## src/rtl/ps2_mouse_pkg.sv

```systemverilog
// Shared definitions for the PS/2 mouse init sequencer and packet framer:
// protocol bytes, FSM encoding and the movement packet bundle.
package ps2_mouse_pkg;

    localparam logic [7:0] CMD_RESET    = 8'hFF;
    localparam logic [7:0] CMD_ENABLE   = 8'hF4;
    localparam logic [7:0] RSP_ACK      = 8'hFA;
    localparam logic [7:0] RSP_BAT_OK   = 8'hAA;
    localparam logic [7:0] RSP_BAT_FAIL = 8'hFC;
    localparam logic [7:0] RSP_ID       = 8'h00;

    typedef enum logic [3:0] {
        S_SEND_RST = 4'd0,
        S_WAIT_TX1 = 4'd1,
        S_ACK1     = 4'd2,
        S_BAT      = 4'd3,
        S_ID       = 4'd4,
        S_SEND_EN  = 4'd5,
        S_WAIT_TX2 = 4'd6,
        S_ACK2     = 4'd7,
        S_STREAM   = 4'd8,
        S_RETRY    = 4'd9,
        S_ERROR    = 4'd10
    } state_t;

    typedef struct packed {
        logic [2:0] buttons;
        logic [8:0] dx;
        logic [8:0] dy;
        logic [1:0] ovf;
    } pkt_t;

    function automatic pkt_t pkt_from_bytes(
        input logic [7:0] b0,
        input logic [7:0] b1,
        input logic [7:0] b2
    );
        pkt_t p;
        p.buttons = b0[2:0];
        p.dx      = {b0[4], b1};
        p.dy      = {b0[5], b2};
        p.ovf     = b0[7:6];
        return p;
    endfunction

    // States in which a device response byte is expected and consumed.
    function automatic logic is_rsp_state(input state_t s);
        return (s == S_ACK1) || (s == S_BAT) ||
               (s == S_ID)   || (s == S_ACK2);
    endfunction

endpackage

```

## src/rtl/ps2_mouse_packet_asm.sv

```systemverilog
// Frames the streaming byte sequence into 3-byte movement packets,
// with byte0 alignment check and inter-byte gap resync.
module ps2_mouse_packet_asm
    import ps2_mouse_pkg::*;
#(
    parameter int BYTE_GAP = 100_000
) (
    input  logic       CLOCK_50,
    input  logic       resetn,
    input  logic       enable,
    input  logic [7:0] rx_data,
    input  logic       rx_valid,
    output logic [1:0] byte_idx,
    output pkt_t       pkt,
    output logic       pkt_valid,
    output logic       sync_err
);

    localparam int GW = $clog2(BYTE_GAP + 1);

    logic [1:0]    idx_q;
    logic [7:0]    b0_q;
    logic [7:0]    b1_q;
    logic [GW-1:0] gap_q;
    logic          gap_hit;

    assign byte_idx = idx_q;
    assign gap_hit  = (idx_q != 2'd0) && (gap_q == GW'(BYTE_GAP));

    always_ff @(posedge CLOCK_50 or negedge resetn) begin
        if (!resetn) begin
            idx_q     <= 2'd0;
            b0_q      <= 8'h00;
            b1_q      <= 8'h00;
            gap_q     <= '0;
            pkt       <= '0;
            pkt_valid <= 1'b0;
            sync_err  <= 1'b0;
        end else begin
            pkt_valid <= 1'b0;
            sync_err  <= 1'b0;
            if (!enable) begin
                idx_q <= 2'd0;
                gap_q <= '0;
            end else if (rx_valid) begin
                gap_q <= '0;
                unique case (1'b1)
                    (idx_q == 2'd0): begin
                        if (rx_data[3]) begin
                            b0_q  <= rx_data;
                            idx_q <= 2'd1;
                        end else begin
                            sync_err <= 1'b1;
                        end
                    end
                    (idx_q == 2'd1): begin
                        b1_q  <= rx_data;
                        idx_q <= 2'd2;
                    end
                    default: begin
                        pkt       <= pkt_from_bytes(b0_q, b1_q, rx_data);
                        pkt_valid <= 1'b1;
                        idx_q     <= 2'd0;
                    end
                endcase
            end else if (gap_hit) begin
                // Stalled mid-packet: drop the partial bytes and realign.
                idx_q    <= 2'd0;
                gap_q    <= '0;
                sync_err <= 1'b1;
            end else if (idx_q != 2'd0) begin
                gap_q <= gap_q + GW'(1);
            end
        end
    end

endmodule

```

## src/rtl/ps2_mouse_ctrl.sv

```systemverilog
// PS/2 mouse init sequencer (reset, enable reporting, retries) and
// wrapper around the streaming packet framer.
module ps2_mouse_ctrl
    import ps2_mouse_pkg::*;
#(
    parameter int RSP_TIMEOUT = 50_000_000,
    parameter int BYTE_GAP    = 100_000,
    parameter int MAX_RETRIES = 3
) (
    input  logic       CLOCK_50,
    input  logic       resetn,
    input  logic [7:0] rx_data,
    input  logic       rx_valid,
    input  logic       cmd_sent,
    input  logic       cmd_timeout,
    output logic [7:0] cmd_data,
    output logic       cmd_send,
    output logic       pkt_valid,
    output logic [2:0] pkt_buttons,
    output logic [8:0] pkt_dx,
    output logic [8:0] pkt_dy,
    output logic [1:0] pkt_ovf,
    output logic       init_done,
    output logic       init_error,
    output logic       sync_err
);

    localparam int TW = $clog2(RSP_TIMEOUT + 1);
    localparam int RW = $clog2(MAX_RETRIES + 1);

    state_t        state_q;
    state_t        state_d;
    logic [TW-1:0] tmr_q;
    logic [RW-1:0] retry_q;
    logic          tmo;
    logic          rx_acc;
    logic          last_try;
    logic          hotplug;
    logic          asm_en;
    logic          asm_rx;
    logic [1:0]    byte_idx;
    pkt_t          pkt;

    assign tmo      = (tmr_q == TW'(RSP_TIMEOUT - 1));
    assign rx_acc   = rx_valid && is_rsp_state(state_q);
    assign last_try = ((retry_q + RW'(1)) == RW'(MAX_RETRIES));

    // A BAT code at a packet boundary means the mouse was replugged.
    assign hotplug = (state_q == S_STREAM) && rx_valid &&
                     (rx_data == RSP_BAT_OK) && (byte_idx == 2'd0);
    assign asm_en  = (state_q == S_STREAM);
    assign asm_rx  = rx_valid && !hotplug;

    always_comb begin
        state_d = state_q;
        unique case (state_q)
            S_SEND_RST: state_d = S_WAIT_TX1;
            S_WAIT_TX1: begin
                if (cmd_sent)
                    state_d = S_ACK1;
                else if (cmd_timeout || tmo)
                    state_d = S_RETRY;
            end
            S_ACK1: begin
                if (rx_valid)
                    state_d = (rx_data == RSP_ACK) ? S_BAT : S_RETRY;
                else if (tmo)
                    state_d = S_RETRY;
            end
            S_BAT: begin
                if (rx_valid)
                    state_d = (rx_data == RSP_BAT_OK) ? S_ID : S_RETRY;
                else if (tmo)
                    state_d = S_RETRY;
            end
            S_ID: begin
                if (rx_valid)
                    state_d = (rx_data == RSP_ID) ? S_SEND_EN : S_RETRY;
                else if (tmo)
                    state_d = S_RETRY;
            end
            S_SEND_EN: state_d = S_WAIT_TX2;
            S_WAIT_TX2: begin
                if (cmd_sent)
                    state_d = S_ACK2;
                else if (cmd_timeout || tmo)
                    state_d = S_RETRY;
            end
            S_ACK2: begin
                if (rx_valid)
                    state_d = (rx_data == RSP_ACK) ? S_STREAM : S_RETRY;
                else if (tmo)
                    state_d = S_RETRY;
            end
            S_STREAM: begin
                if (hotplug)
                    state_d = S_ID;
            end
            S_RETRY: state_d = last_try ? S_ERROR : S_SEND_RST;
            S_ERROR: state_d = S_ERROR;
            default: state_d = S_SEND_RST;
        endcase
    end

    always_ff @(posedge CLOCK_50 or negedge resetn) begin
        if (!resetn) begin
            state_q <= S_SEND_RST;
            tmr_q   <= '0;
            retry_q <= '0;
        end else begin
            state_q <= state_d;
            if ((state_d != state_q) || rx_acc)
                tmr_q <= '0;
            else if (!tmo)
                tmr_q <= tmr_q + TW'(1);
            if (state_q == S_RETRY)
                retry_q <= retry_q + RW'(1);
        end
    end

    // Command outputs are registered so reset drives them low and
    // each single-cycle send state yields exactly one pulse.
    always_ff @(posedge CLOCK_50 or negedge resetn) begin
        if (!resetn) begin
            cmd_data <= 8'h00;
            cmd_send <= 1'b0;
        end else begin
            cmd_send <= (state_q == S_SEND_RST) || (state_q == S_SEND_EN);
            if (state_q == S_SEND_RST)
                cmd_data <= CMD_RESET;
            else if (state_q == S_SEND_EN)
                cmd_data <= CMD_ENABLE;
        end
    end

    assign init_done  = (state_q == S_STREAM);
    assign init_error = (state_q == S_ERROR);

    ps2_mouse_packet_asm #(
        .BYTE_GAP (BYTE_GAP)
    ) u_asm (
        .CLOCK_50  (CLOCK_50),
        .resetn    (resetn),
        .enable    (asm_en),
        .rx_data   (rx_data),
        .rx_valid  (asm_rx),
        .byte_idx  (byte_idx),
        .pkt       (pkt),
        .pkt_valid (pkt_valid),
        .sync_err  (sync_err)
    );

    assign pkt_buttons = pkt.buttons;
    assign pkt_dx      = pkt.dx;
    assign pkt_dy      = pkt.dy;
    assign pkt_ovf     = pkt.ovf;

endmodule
```

## config.mk

```make
export PLATFORM = ihp-sg13g2
export DESIGN_NAME = ps2_mouse_ctrl
export DESIGN_NICKNAME = d
export VERILOG_FILES = /design/src/rtl/ps2_mouse_pkg.sv /design/src/rtl/ps2_mouse_packet_asm.sv /design/src/rtl/ps2_mouse_ctrl.sv
export SDC_FILE = /design/constraint.sdc
export NUM_CORES = 1
export LEC_CHECK = 0
export BUFFER_PORTS_ARGS = -buffer_cell sg13g2_buf_2
export CELL_PAD_IN_SITES_DETAIL_PLACEMENT = 1
export CELL_PAD_IN_SITES_GLOBAL_PLACEMENT = 1
export CORE_MARGIN = 25
export CORE_UTILIZATION = 30
export DETAILED_ROUTE_END_ITERATION = 10
export PLACE_DENSITY_LB_ADDON = 0.1
export SETUP_SLACK_MARGIN = 0.02
export SLEW_MARGIN = 20
export SYNTH_ARGS = -nofsm -noshare
export SYNTH_HDL_FRONTEND = slang
export SYNTH_SLANG_ARGS = --single-unit
```

## constraint.sdc

```tcl
create_clock -name CLOCK_50 -period 1.5 [get_ports CLOCK_50]
set_clock_uncertainty 0.05 [all_clocks]
set_input_delay 0.075 -clock CLOCK_50 [delete_from_list [all_inputs] [get_ports CLOCK_50]]
set_output_delay 0.075 -clock CLOCK_50 [all_outputs]
set_load 0.02 [all_outputs]
```

Word level (Yosys, flattened, before mapping)
Index checks and enable logic that the tools add are counted.

Output and inout port bits: 36. Bits of input ports: 13. Logic and storage cells: 99. Register bits: 101.

$add $sub $neg: 3. Bitwise logic cells: 1. Reduce and logical (&&, ||, !) cells: 23. Equal/unequal tests: 21. Muxes and demuxes: 36.

Operators with widths (number): 17-bit 2-to-1 mux (4); 26-bit 2-to-1 mux (2); 4-bit 2-to-1 mux (13); 4-bit case mux with 11 select lines (1); 26-bit by 1-bit adder with 26-bit output (second input constant) (1); 26-bit == test (second input constant) (1); 17-bit by 1-bit adder with 17-bit output (second input constant) (1); 17-bit == test (second input constant) (1); 4-bit by 3-bit == test with 1-bit output (second input constant) (4); 8-bit == test (second input constant) (2); 8-bit 2-to-1 mux (2); 4-bit == test (second input constant) (3); 1-bit 2-to-1 mux (9); 4-bit by 2-bit == test with 1-bit output (second input constant) (2); 8-bit logical NOT (1); 2-bit 2-to-1 mux (4); 4-bit inequality test (second input constant) (2); 1-bit logical AND (6); 1-bit logical OR (6); 3-bit AND reduction (2); 4-bit by 1-bit == test with 1-bit output (second input constant) (1); 4-bit logical NOT (1); 4-bit inequality test (1); 2-bit case mux with 2 select lines (1); 12 further kinds (13).

Depth between registers and ports, before layout
Gate-level depths: netlist of run 1.

Depth in word-level cells: 9. Gate-level depth with buffers: 11. Mapped depth without buffers: 7.

Cells and area by module
Synthesis of run 1 repeated with hierarchy kept, for this count alone.

Cell total of the unflattened synthesis: 467. Area, all modules: 8699.9 µm².

By module, submodules not included: ps2_mouse_packet_asm (times used 1, area an instance 4546.9 µm², cells an instance 199, sequential area each 2890.3 µm²); ps2_mouse_ctrl (times used 1, area an instance 4153.0 µm², cells an instance 268, sequential area each 1714.6 µm²).

Worst setup path after synthesis of run 1
No wires, ideal clock.

Path type: register -> register. Start point: register tmr_q[7]. End point: register tmr_q[23]. Setup time: 0.120 ns. Arrival: 1.342 ns. Period minus slack after synthesis: 1.512 ns. Data required time: 1.330 ns. Stages on the path, launching flop included: 11. Buffers on the path: 3. Setup slack: -0.012 ns. Cells stage by stage: dfrbpq_1 and3_2 and3_1 buf_2 and4_1 buf_2 and4_1 buf_2 nand4_1 xor2_1 nor2_2.

Cells in the longest elaborated chain, start to end: 8. Elaborated cells on any way between the ends: 17. Those cells by class: 1 x add/sub; 3 x eq/ne; 11 x mux; 2 x reduce/logical.

Ends and longest elaborated chain: from (decl) (RTL line ps2_mouse_ctrl.sv:33) `logic [TW-1:0] tmr_q;`; from (signal assigned) (RTL line ps2_mouse_ctrl.sv:115) `tmr_q <= tmr_q + TW'(1);`; 26-bit == test (RTL line ps2_mouse_ctrl.sv:44) `assign tmo = (tmr_q == TW'(RSP_TIMEOUT - 1));`; 1-bit logical OR (RTL line ps2_mouse_ctrl.sv:61, ps2_mouse_ctrl.sv:86); 4-bit 2-to-1 mux (RTL line ps2_mouse_ctrl.sv:61, ps2_mouse_ctrl.sv:86); 4-bit 2-to-1 mux (on tied branches) (RTL line ps2_mouse_ctrl.sv:84, ps2_mouse_ctrl.sv:59); 4-bit case mux with 11 select lines (RTL line ps2_mouse_ctrl.sv:56) `unique case (state_q)`; 4-bit inequality test (RTL line ps2_mouse_ctrl.sv:112) `if ((state_d != state_q) || rx_acc)`; 1-bit logical OR (RTL line ps2_mouse_ctrl.sv:112); 2-bit by 1-bit inequality test with 1-bit output (no source line) or 26-bit 2-to-1 mux (tied branches).

Parallel ways exist; a longest one is shown, timed or not. The select of a mux whose other input is x is not followed. A chain may end at the register's enable or synchronous reset.

Worst setup path after layout of run 1
Start point: register state_q[1]. End point: register tmr_q[13].

Cells in the longest elaborated chain, start to end: 9. Elaborated cells on any way between the ends: 32. Those cells by class: 12 x eq/ne; 11 x mux; 9 x reduce/logical.

Ends and longest elaborated chain: from (decl) (RTL line ps2_mouse_ctrl.sv:31) `state_t state_q;`; from (signal assigned) (RTL line ps2_mouse_ctrl.sv:111) `state_q <= state_d;`; 4-bit == test (RTL line ps2_mouse_ctrl.sv:49, ps2_mouse_ctrl.sv:56); 1-bit logical AND (2 in series) (RTL line ps2_mouse_ctrl.sv:49) `assign hotplug = (state_q == S_STREAM) && rx_valid &&`; 1-bit logical AND (RTL line ps2_mouse_ctrl.sv:50) `(rx_data == RSP_BAT_OK) && (byte_idx == 2'd0);`; 4-bit 2-to-1 mux (RTL line ps2_mouse_ctrl.sv:96) `if (hotplug)`; 4-bit case mux with 11 select lines (RTL line ps2_mouse_ctrl.sv:56); 4-bit inequality test (RTL line ps2_mouse_ctrl.sv:112); 1-bit logical OR (*) (RTL line ps2_mouse_ctrl.sv:112); 2-bit by 1-bit inequality test with 1-bit output (no source line) or 26-bit 2-to-1 mux (tied branches).

Every way passes the cells marked *; elsewhere a longest branch is shown, timed or not.

==> results of run 1 <==
-- metal layers --
| layer | track usage | wire (µm) | vias up |
|---|---|---|---|
| Metal1 | - | - | 1900 |
| Metal2 | 0.115 | 8820 | 1640 |
| Metal3 | 0.0802 | 7550 | 17 |
| Metal4 | 0.000918 | 222 | 0 |
| Metal5 | 0 | 0 | - |
-- cell usage after synthesis, types with 3 or more instances --
library cell / number
mux2_1: 40
or4_1: 3
nand2b_1: 5
nor3_1: 12
xor2_1: 24
nor2_2: 21
nand4_1: 9
nor4_1: 8
and4_1: 8
nand2_1: 36
a21oi_1: 8
and3_1: 4
xnor2_1: 16
dfrbpq_1: 94
nand3_1: 15
a21o_1: 4
inv_1: 12
nor2b_1: 9
buf_2: 11
a22oi_1: 5
and2_1: 9
nor4_2: 5
buf_1: 16
o21ai_1: 18
nor2_1: 38
or2_1: 5
-- worst min path at each step --
stage | to | slack [ns]
global route | u_asm.b0_q[1]$_DFFE_PN0P_ | 0.02
detailed placement | retry_q[1]$_DFFE_PN0P_ | 0.23
finish | u_asm.pkt[3]$_DFFE_PN0P_ | 0.03
floorplan | cmd_data[3]$_DFFE_PN0P_ | 0.12
global placement | retry_q[1]$_DFFE_PN0P_ | 0.22
CTS | u_asm.pkt[3]$_DFFE_PN0P_ | 0.008
-- worst register-to-register path, stage by stage, from the launching register on --
cell      delay, ns
dfrbpq_2       0.24
buf_1          0.11
nor2b_1        0.14
a22oi_1        0.10
a21o_1         0.15
a21oi_2        0.09
nor4_2         0.06
o21ai_1        0.16
buf_8          0.14
buf_2          0.09
nor2_2         0.03
-- repair_timing --
action,in CTS,in global routing
hold buffers,4,0
setup buffers,3,5
pin swaps,4,17
resized for setup,8,16
setup endpoints to repair,23,35
endpoints found under the hold margin,9,0
-- state kept, by name, summed over array words and instances (netlist names) --
name	cells
tmr_q	26
u_asm.pkt	23
u_asm.gap_q	17
u_asm.b1_q	8
u_asm.b0_q	7
state_q	4
cmd_data	2
retry_q	2
u_asm.byte_idx	2
cmd_send	1
u_asm.pkt_valid	1
u_asm.sync_err	1
-- power groups by stage --
stage	Sequential, mW	Combinational (mW)	Clock (mW)
global placement	3.87	1.44	0
CTS	3.84	1.49	2.42
floorplan	3.84	1.06	0
finish	3.86	1.57	2.36
global route	3.88	1.72	2.50
detailed placement	3.87	1.44	0
-- through the flow --
step	setup WS, ns	TNS, ns	utilization
2_1_floorplan	0.0142	0	-
6_report	0.0153	0	0.375
3_5_place_dp	-0.0834	-1.74	0.340
4_1_cts	0.0210	0	0.371
5_1_grt	-0.0519	-0.956	0.375
3_3_place_gp	-0.0504	-1.02	0.340
-- final cells by class --
type                       count  area [µm²]
fill                        1904       17500
timing repair buffer         160        1460
inverter                      12        67.1
sequential                    94        4610
clock buffer                  17         749
multi-input combinational    312        3610
clock inverter                 2        10.9
-- cells by family (layout without fill, tap and decap cells) --
logic type	after synthesis	count (layout)
buf+inv	43	191
compound gates	38	38
xor+xnor	40	40
mux	40	40
flops	94	94
simple gates	194	194
==> results.sh, run 1 <==
export IMPL_drv_fanout=1
export IMPL_cp_required_ns=1.63
export IMPL_placed_cells=566
export IMPL_port_buffers=48
export IMPL_power_share_clock=0.303
export IMPL_power_leakage_nw=1110
export IMPL_min_path_cells=3
export IMPL_synth_compound_area_frac=0.0449
export IMPL_diodes=0
export IMPL_design_area_um2=10500
export IMPL_synthMuxAreaShare=0.0847
export IMPL_die_area_um2=48000
export IMPL_path_delay_family="compound AO/OA/AOI/OAI gates"
export IMPL_viasPerCell=5.96
export IMPL_grt_pass1_vias=4025
export IMPL_cp_cell_sequence="buf_1 > nor2b_1 > a22oi_1 > a21o_1 > a21oi_2 > nor4_2 > o21ai_1 > buf_8 > buf_2 > nor2_2"
export IMPL_core_area_um2=28000
export IMPL_drtPass1Iterations=4
export IMPL_mostFrequentLayoutCell="buf_1"
export IMPL_clock_latency_ns=0.30
export IMPL_die_y_um=219
export IMPL_place_congestion=0.511
export IMPL_grt_overflow_total=0
export IMPL_hold_viol_final=0
export IMPL_worst_setup_path_end_kind="flip-flop"
export IMPL_avgSynthCellArea_um2=19.1
export IMPL_routedWlPerCell_um=27.8
export IMPL_whs_ns=0.0312
export IMPL_synth_simple_gate_area_share=0.217
export IMPL_fin_crit_ns=1.48
export IMPL_crit_end="tmr_q[13]$_DFFE_PN0P_"
export IMPL_place_area_um2=9520
export IMPL_post_route_period_util=0.990
export IMPL_crit_arrival_ns=1.62
export IMPL_num_rows=44
export IMPL_clock_path_buffers=2
export IMPL_area_growth_pct=22.6
export IMPL_violations="fanout limit"
export IMPL_tightest_slew_ns=0.278
export IMPL_intPower_mw=6.13
export IMPL_yosysTopAreaCellShare=0.538
export IMPL_final_cell_mix="buf_1 (91), dfrbpq_1 (89), buf_2 (55), mux2_1 (40), nor2_1 (36)"
export IMPL_reg2reg_depth=10
export IMPL_cts_sinks=94
export IMPL_power_switching_mw=1.66
export IMPL_critPathKind="reg -> reg"
export IMPL_syn_area_um2=8570
export IMPL_cts_max_level=4
export IMPL_r2r_slack_ns=0.02
export IMPL_maxCapViolCount=0
export IMPL_place_hpwl_um=12800
export IMPL_seqPwrFrac=0.495
export IMPL_drive_above_1_share=0.221
export IMPL_ys_flop_type="dfrbpq_1"
export IMPL_synth_largest_area_cell="dfrbpq_1"
export IMPL_rsz0062_at_grt="yes"
export IMPL_slew_viol_final=0
export IMPL_setup_violations=0
export IMPL_io_pins=49
export IMPL_rr_startpoint="state_q[1]$_DFF_PN0_"
export IMPL_max_stage_delay_ns=0.24
export IMPL_power_frac_comb=0.202
export IMPL_cts_tree="built"
export IMPL_cts_made_buffers=17
export IMPL_synth_nets=462
export IMPL_route_detailed_drc=0
export IMPL_cp_num_buf_inv=3
export IMPL_tapCellCount=0
export IMPL_max_slew_margin=0.889
export IMPL_wl_um=16600
export IMPL_hp_start="rx_data[1]"
export IMPL_yosysUniqueCellTypes=36
export IMPL_crit_cells=10
export IMPL_slowest_stage="dfrbpq_2"
export IMPL_cts_reportedPaths_clkPinSlew_ns=0.03
export IMPL_final_cells=597
export IMPL_synth_ff_latch_count=94
export IMPL_power_density_nw_per_um2=741
export IMPL_synthCells=449
export IMPL_finalPower_mw=7.78
export IMPL_vdd_drop_max_mv=22.3
export IMPL_final_nets=610
export IMPL_grt_max_degree=17
export IMPL_ys_seq_area_frac=0.538
export IMPL_synth_area_leaders="dfrbpq_1 (54%), mux2_1 (8.5%), xor2_1 (4.1%)"
export IMPL_initial_core_util=0.306
export IMPL_grt_pass1_wl_um=26400
export IMPL_yosys_warnings=1
export IMPL_grtUsageTotal=0.0480
export IMPL_die_w_um=219
export IMPL_critPathMaxFanout=8
export IMPL_crit_path_start="state_q[1]$_DFF_PN0_"
export IMPL_synth_comb_area_leader="simple AND/OR/NAND/NOR gates"
export IMPL_worstSetupStartpointType="flip-flop"
export IMPL_reg2reg_to="tmr_q[13]$_DFFE_PN0P_"
export IMPL_synth_xor_area_frac=0.0678
export IMPL_vias=3557
export IMPL_swShare=0.213
export IMPL_max_freq_mhz=674
export IMPL_cts_root_buf="buf_8"
export IMPL_ant_nets=0
export IMPL_drt_iter0_drc=122
export IMPL_min_path_type="in -> reg"
export IMPL_antenna_found_initial=0
export IMPL_status="finished with violations"
No activity file was read; power rests on OpenSTA's default activity.
==> inputs of run 2 (changes only) <==
- RECOVER_POWER: default -> 25
==> results.sh, run 2 (synthesis results as in run 1) <==
export IMPL_die_area_um2=48000
export IMPL_finalSetupTns_ns=0
export IMPL_fin_crit_ns=1.48
export IMPL_max_freq_mhz=673
export IMPL_diodes=0
export IMPL_max_slew_margin=0.889
export IMPL_design_area_um2=10400
export IMPL_min_to="u_asm.pkt[3]$_DFFE_PN0P_"
export IMPL_wl_metal2_um=8780
export IMPL_largest_reg_flops=26
export IMPL_drtPass1Iterations=4
export IMPL_final_nets=610
export IMPL_worst_setup_path_end_kind="flip-flop"
export IMPL_min_path_cells=3
export IMPL_io_pins=49
export IMPL_placed_cells=566
export IMPL_reg2reg_depth=10
export IMPL_whs_ns=0.0312
export IMPL_critPathKind="reg -> reg"
export IMPL_power_density_nw_per_um2=745
export IMPL_rr_startpoint="state_q[1]$_DFF_PN0_"
export IMPL_fillCellCount=1908
export IMPL_die_y_um=219
export IMPL_port_buffers=48
export IMPL_regArea_um2=4610
export IMPL_maxCapViolCount=0
export IMPL_multi_input_area_um2=3610
export IMPL_grt_pass1_vias=4025
export IMPL_reg_largest_list="tmr_q (26), u_asm.pkt (23), u_asm.gap_q (17)"
export IMPL_ant_nets=0
export IMPL_finalCoreUtilization=0.373
export IMPL_top_register="tmr_q"
export IMPL_rsz0062_at_grt="yes"
export IMPL_cts_sinks=94
export IMPL_tapCellCount=0
export IMPL_reg2reg_to="tmr_q[13]$_DFFE_PN0P_"
export IMPL_setup_violations=0
export IMPL_cts_made_buffers=17
export IMPL_status="finished with violations"
export IMPL_viasPerCell=5.95
export IMPL_cts_tree="built"
export IMPL_cts_max_level=4
export IMPL_swShare=0.213
export IMPL_wl_metal3_um=7510
export IMPL_route_detailed_drc=0
export IMPL_post_route_period_util=0.990
export IMPL_grt_pass1_wl_um=26400
export IMPL_initial_core_util=0.306
export IMPL_place_area_um2=9520
export IMPL_routedWlPerCell_um=27.7
export IMPL_power_leakage_nw=1110
export IMPL_clock_latency_ns=0.30
export IMPL_r2r_slack_ns=0.02
export IMPL_drv_fanout=1
export IMPL_crit_arrival_ns=1.62
export IMPL_min_path_type="in -> reg"
export IMPL_critPathMaxFanout=8
export IMPL_vias=3553
export IMPL_hp_start="rx_data[1]"
export IMPL_clock_path_buffers=2
export IMPL_power_switching_mw=1.65
export IMPL_tightest_slew_ns=0.279
export IMPL_antenna_found_initial=0
export IMPL_final_cells=597
export IMPL_place_congestion=0.511
export IMPL_wl_um=16500
export IMPL_place_hpwl_um=12800
export IMPL_grt_overflow_total=0
export IMPL_worstSetupStartpointType="flip-flop"
export IMPL_cts_root_buf="buf_8"
export IMPL_grt_max_degree=17
export IMPL_slew_viol_final=0
export IMPL_power_frac_comb=0.201
export IMPL_power_share_clock=0.303
export IMPL_highest_layer="Metal4"
export IMPL_intPower_mw=6.12
export IMPL_wl_metal4_um=238
export IMPL_cts_reportedPaths_clkPinSlew_ns=0.03
export IMPL_num_rows=44
export IMPL_seqPwrFrac=0.496
export IMPL_drt_iter0_drc=120
export IMPL_drive_above_1_share=0.173
export IMPL_mostFrequentLayoutCell="buf_1"
export IMPL_hold_viol_final=0
export IMPL_violations="fanout limit"
export IMPL_area_growth_pct=21.9
export IMPL_cp_required_ns=1.63
export IMPL_vdd_drop_max_mv=22.3
export IMPL_core_area_um2=28000
export IMPL_grtUsageTotal=0.0480
export IMPL_die_w_um=219
export IMPL_final_cell_mix="buf_1 (120), dfrbpq_1 (89), mux2_1 (40), nor2_1 (36), nand2_1 (34)"
==> run 2: changes by cell type in the layout (fill, tap and decap cells not counted) <==
cell / previous run / this run
buf_4: 3 / 1
buf_1: 91 / 120
buf_2: 55 / 28
==> run 2: final cells by class <==
class	instances	area share
Clock buffer	17	0.0718
Clock inverter	2	0.00104
Inverter	12	0.00643
Multi-Input combinational cell	312	0.345
Sequential cell	94	0.442
Timing Repair Buffer	160	0.133
==> run 2: repair_timing <==
action / in CTS / in global routing
resized for setup: 8 / 16
endpoints found under the setup margin: 23 / 35
setup buffers: 3 / 5
endpoints found under the hold margin: 9 / 0
hold buffers: 4 / 0
pin swaps: 4 / 17
==> run 2: critical path: stages (launching register included) <==
cell and delay, ns:
dfrbpq_2 0.24, buf_1 0.11, nor2b_1 0.14, a22oi_1 0.10
a21o_1 0.15, a21oi_2 0.09, nor4_2 0.06, o21ai_1 0.16
buf_8 0.14, buf_2 0.09, nor2_2 0.03
==> run 2: how the worst max path moves through the flow <==
stage                                       end                  start  cells past startpoint
after global routing      tmr_q[13]$_DFFE_PN0P_   state_q[1]$_DFF_PN0_                     10
after CTS                 tmr_q[21]$_DFFE_PN0P_  tmr_q[23]$_DFFE_PN0P_                     10
after floorplan           tmr_q[23]$_DFFE_PN0P_   tmr_q[7]$_DFFE_PN0P_                     10
after detailed placement  tmr_q[21]$_DFFE_PN0P_             rx_data[5]                     11
final                     tmr_q[13]$_DFFE_PN0P_   state_q[1]$_DFF_PN0_                     10
after global placement    tmr_q[13]$_DFFE_PN0P_             rx_data[5]                     11
==> run 2: metrics by stage <==
step / power, mW / setup slack, ns
after floorplan: 4.90 / 0.0142
after CTS: 7.76 / 0.0210
after global routing: 8.10 / -0.0519
final: 7.78 / 0.0152
after global placement: 5.31 / -0.0504
after detailed placement: 5.31 / -0.0834
==> run 2: power groups by stage <==
stage	registers (mW)	logic, mW	clock network [mW]
after CTS	3.84	1.49	2.42
after global placement	3.87	1.44	0
after floorplan	3.84	1.06	0
final	3.85	1.56	2.36
after global routing	3.88	1.72	2.50
after detailed placement	3.87	1.44	0
==> run 2: per-layer routing <==
metal   vias to the layer above  global-route usage
Metal4                        0            0.000918
Metal3                       23              0.0802
Metal1                     1899                   -
Metal5                        -                   0
Metal2                     1631               0.115
==> inputs of run 3 (changes only) <==
- clock period: 1.5 -> 1.7 ns (I/O delays scaled with it)
==> results.sh, run 3 (synthesis results as in run 1) <==
export IMPL_max_stage_delay_ns=0.23
export IMPL_min_path_cells=3
export IMPL_cp_required_ns=1.83
export IMPL_min_path_type="in -> reg"
export IMPL_hp_start="rx_data[3]"
export IMPL_drive_above_1_share=0.153
export IMPL_clock_path_buffers=2
export IMPL_worstSetupStartpointType="flip-flop"
export IMPL_max_freq_mhz=643
export IMPL_slowest_stage="dfrbpq_1"
export IMPL_cts_made_buffers=17
export IMPL_post_route_period_util=0.914
export IMPL_r2r_slack_ns=0.15
export IMPL_reg2reg_depth=9
export IMPL_place_congestion=0.508
export IMPL_top_register="tmr_q"
export IMPL_cts_root_buf="buf_8"
export IMPL_critPathKind="reg -> reg"
export IMPL_worst_setup_path_end_kind="flip-flop"
export IMPL_mostFrequentLayoutCell="dfrbpq_1"
export IMPL_finalSetupTns_ns=0
export IMPL_power_leakage_nw=1140
export IMPL_crit_arrival_ns=1.69
export IMPL_use_metal3=0.0747
export IMPL_reg2reg_to="tmr_q[19]$_DFFE_PN0P_"
export IMPL_wl_um=16300
export IMPL_die_area_um2=48000
export IMPL_vias=3389
export IMPL_placed_cells=522
export IMPL_min_to="u_asm.pkt[5]$_DFFE_PN0P_"
export IMPL_io_pins=49
export IMPL_die_w_um=219
export IMPL_diodes=0
export IMPL_die_y_um=219
export IMPL_rr_startpoint="state_q[0]$_DFF_PN0_"
export IMPL_rsz0062_at_grt="no"
export IMPL_final_cell_mix="dfrbpq_1 (93), buf_1 (82), mux2_1 (40), nor2_1 (38), nand2_1 (35)"
export IMPL_viasPerCell=6.11
export IMPL_critPathMaxFanout=8
export IMPL_setup_violations=0
export IMPL_hold_viol_final=0
export IMPL_drtPass1Iterations=4
export IMPL_cpMostUsedCell="buf_2"
export IMPL_grt_overflow_total=0
export IMPL_cts_tree="built"
export IMPL_drv_fanout=1
export IMPL_crit_path_start="state_q[0]$_DFF_PN0_"
export IMPL_status="finished with violations"
export IMPL_maxCapViolCount=0
export IMPL_grt_util_metal4=0
export IMPL_ant_nets=0
export IMPL_grtUsagemetal2=0.120
export IMPL_finalPower_mw=6.61
export IMPL_final_cells=555
export IMPL_drt_iter0_drc=86
export IMPL_cp_num_buf_inv=2
export IMPL_tightest_slew_ns=0.279
export IMPL_antenna_found_initial=0
export IMPL_tapCellCount=0
export IMPL_place_hpwl_um=12700
export IMPL_fin_crit_ns=1.55
export IMPL_grtUsageTotal=0.0475
export IMPL_largest_reg_flops=26
export IMPL_core_area_um2=28000
export IMPL_reg_largest_list="tmr_q (26), u_asm.pkt (23), u_asm.gap_q (17)"
export IMPL_route_detailed_drc=0
export IMPL_grt_pass1_vias=3782
export IMPL_violations="fanout limit"
export IMPL_cp_cell_sequence="buf_2 > nor2b_1 > a221oi_1 > nor2_1 > a21o_1 > a22oi_1 > o21ai_1 > buf_2 > nor2_2"
export IMPL_top_usage_layer="Metal2"
export IMPL_cts_max_level=4
export IMPL_cts_reportedPaths_clkPinSlew_ns=0.03
export IMPL_final_nets=568
export IMPL_whs_ns=0.0674
export IMPL_routedWlPerCell_um=29.3
export IMPL_grt_max_degree=17
export IMPL_num_rows=44
export IMPL_grt_pass1_wl_um=26000
export IMPL_crit_cells=9
export IMPL_area_growth_pct=16.9
export IMPL_max_slew_margin=0.889
export IMPL_power_density_nw_per_um2=660
export IMPL_clock_latency_ns=0.30
export IMPL_port_buffers=48
export IMPL_initial_core_util=0.306
export IMPL_vdd_drop_max_mv=7.69
export IMPL_path_delay_family="compound AO/OA/AOI/OAI gates"
export IMPL_cts_sinks=94
export IMPL_slew_viol_final=0
run 3: changes by cell type in the layout (fill, tap and decap cells not counted), sizes merged:
| cell | before | now |
|---|---|---|
| buf | 173 | 129 |
| dlygate4sd3 | 4 | 6 |
run 3: repair_timing:
| item | in CTS | in global routing |
|---|---|---|
| setup endpoints to repair | 0 | 57 |
| hold buffers | 6 | 0 |
| hold endpoints to repair | 17 | 0 |
| setup buffers | 0 | 8 |
| resized for setup | 0 | 9 |
run 3: worst min-delay path, stage by stage:
cell,delay [ns]
buf_2,0.07
buf_1,0.10
mux2_1,0.12
run 3: layout make-up:
type | count | area (µm²)
timing repair buffer | 118 | 1010
multi-input combinational | 312 | 3580
clock inverter | 2 | 10.9
inverter | 12 | 65.3
sequential | 94 | 4610
fill | 1910 | 18000
clock buffer | 17 | 749
run 3: routing by layer:
metal,vias up,wire [µm]
Metal1,1818,-
Metal2,1565,9110
Metal3,6,7120
Metal4,0,40
Metal5,-,0
run 3: worst max path at each step:
stage	end
2_1_floorplan	tmr_q[23]$_DFFE_PN0P_
3_3_place_gp	tmr_q[4]$_DFFE_PN0P_
3_5_place_dp	tmr_q[10]$_DFFE_PN0P_
4_1_cts	tmr_q[1]$_DFFE_PN0P_
5_1_grt	tmr_q[0]$_DFFE_PN0P_
6_report	tmr_q[19]$_DFFE_PN0P_
run 3: per-stage QoR:
stage | utilization | cell area [µm²] | setup WS (ns)
final | 0.357 | 10000 | 0.146
after global routing | 0.357 | 10000 | 0.0259
after CTS | 0.356 | 9980 | 0.0404
after detailed placement | 0.325 | 9120 | 0.0192
after global placement | 0.325 | 9120 | 0.0429
after floorplan | - | 8570 | 0.188
run 3: report_power, final:
part           switching [mW]  internal (mW)
Clock                   0.658           1.41
Sequential              0.109           3.29
Combinational           0.637          0.502
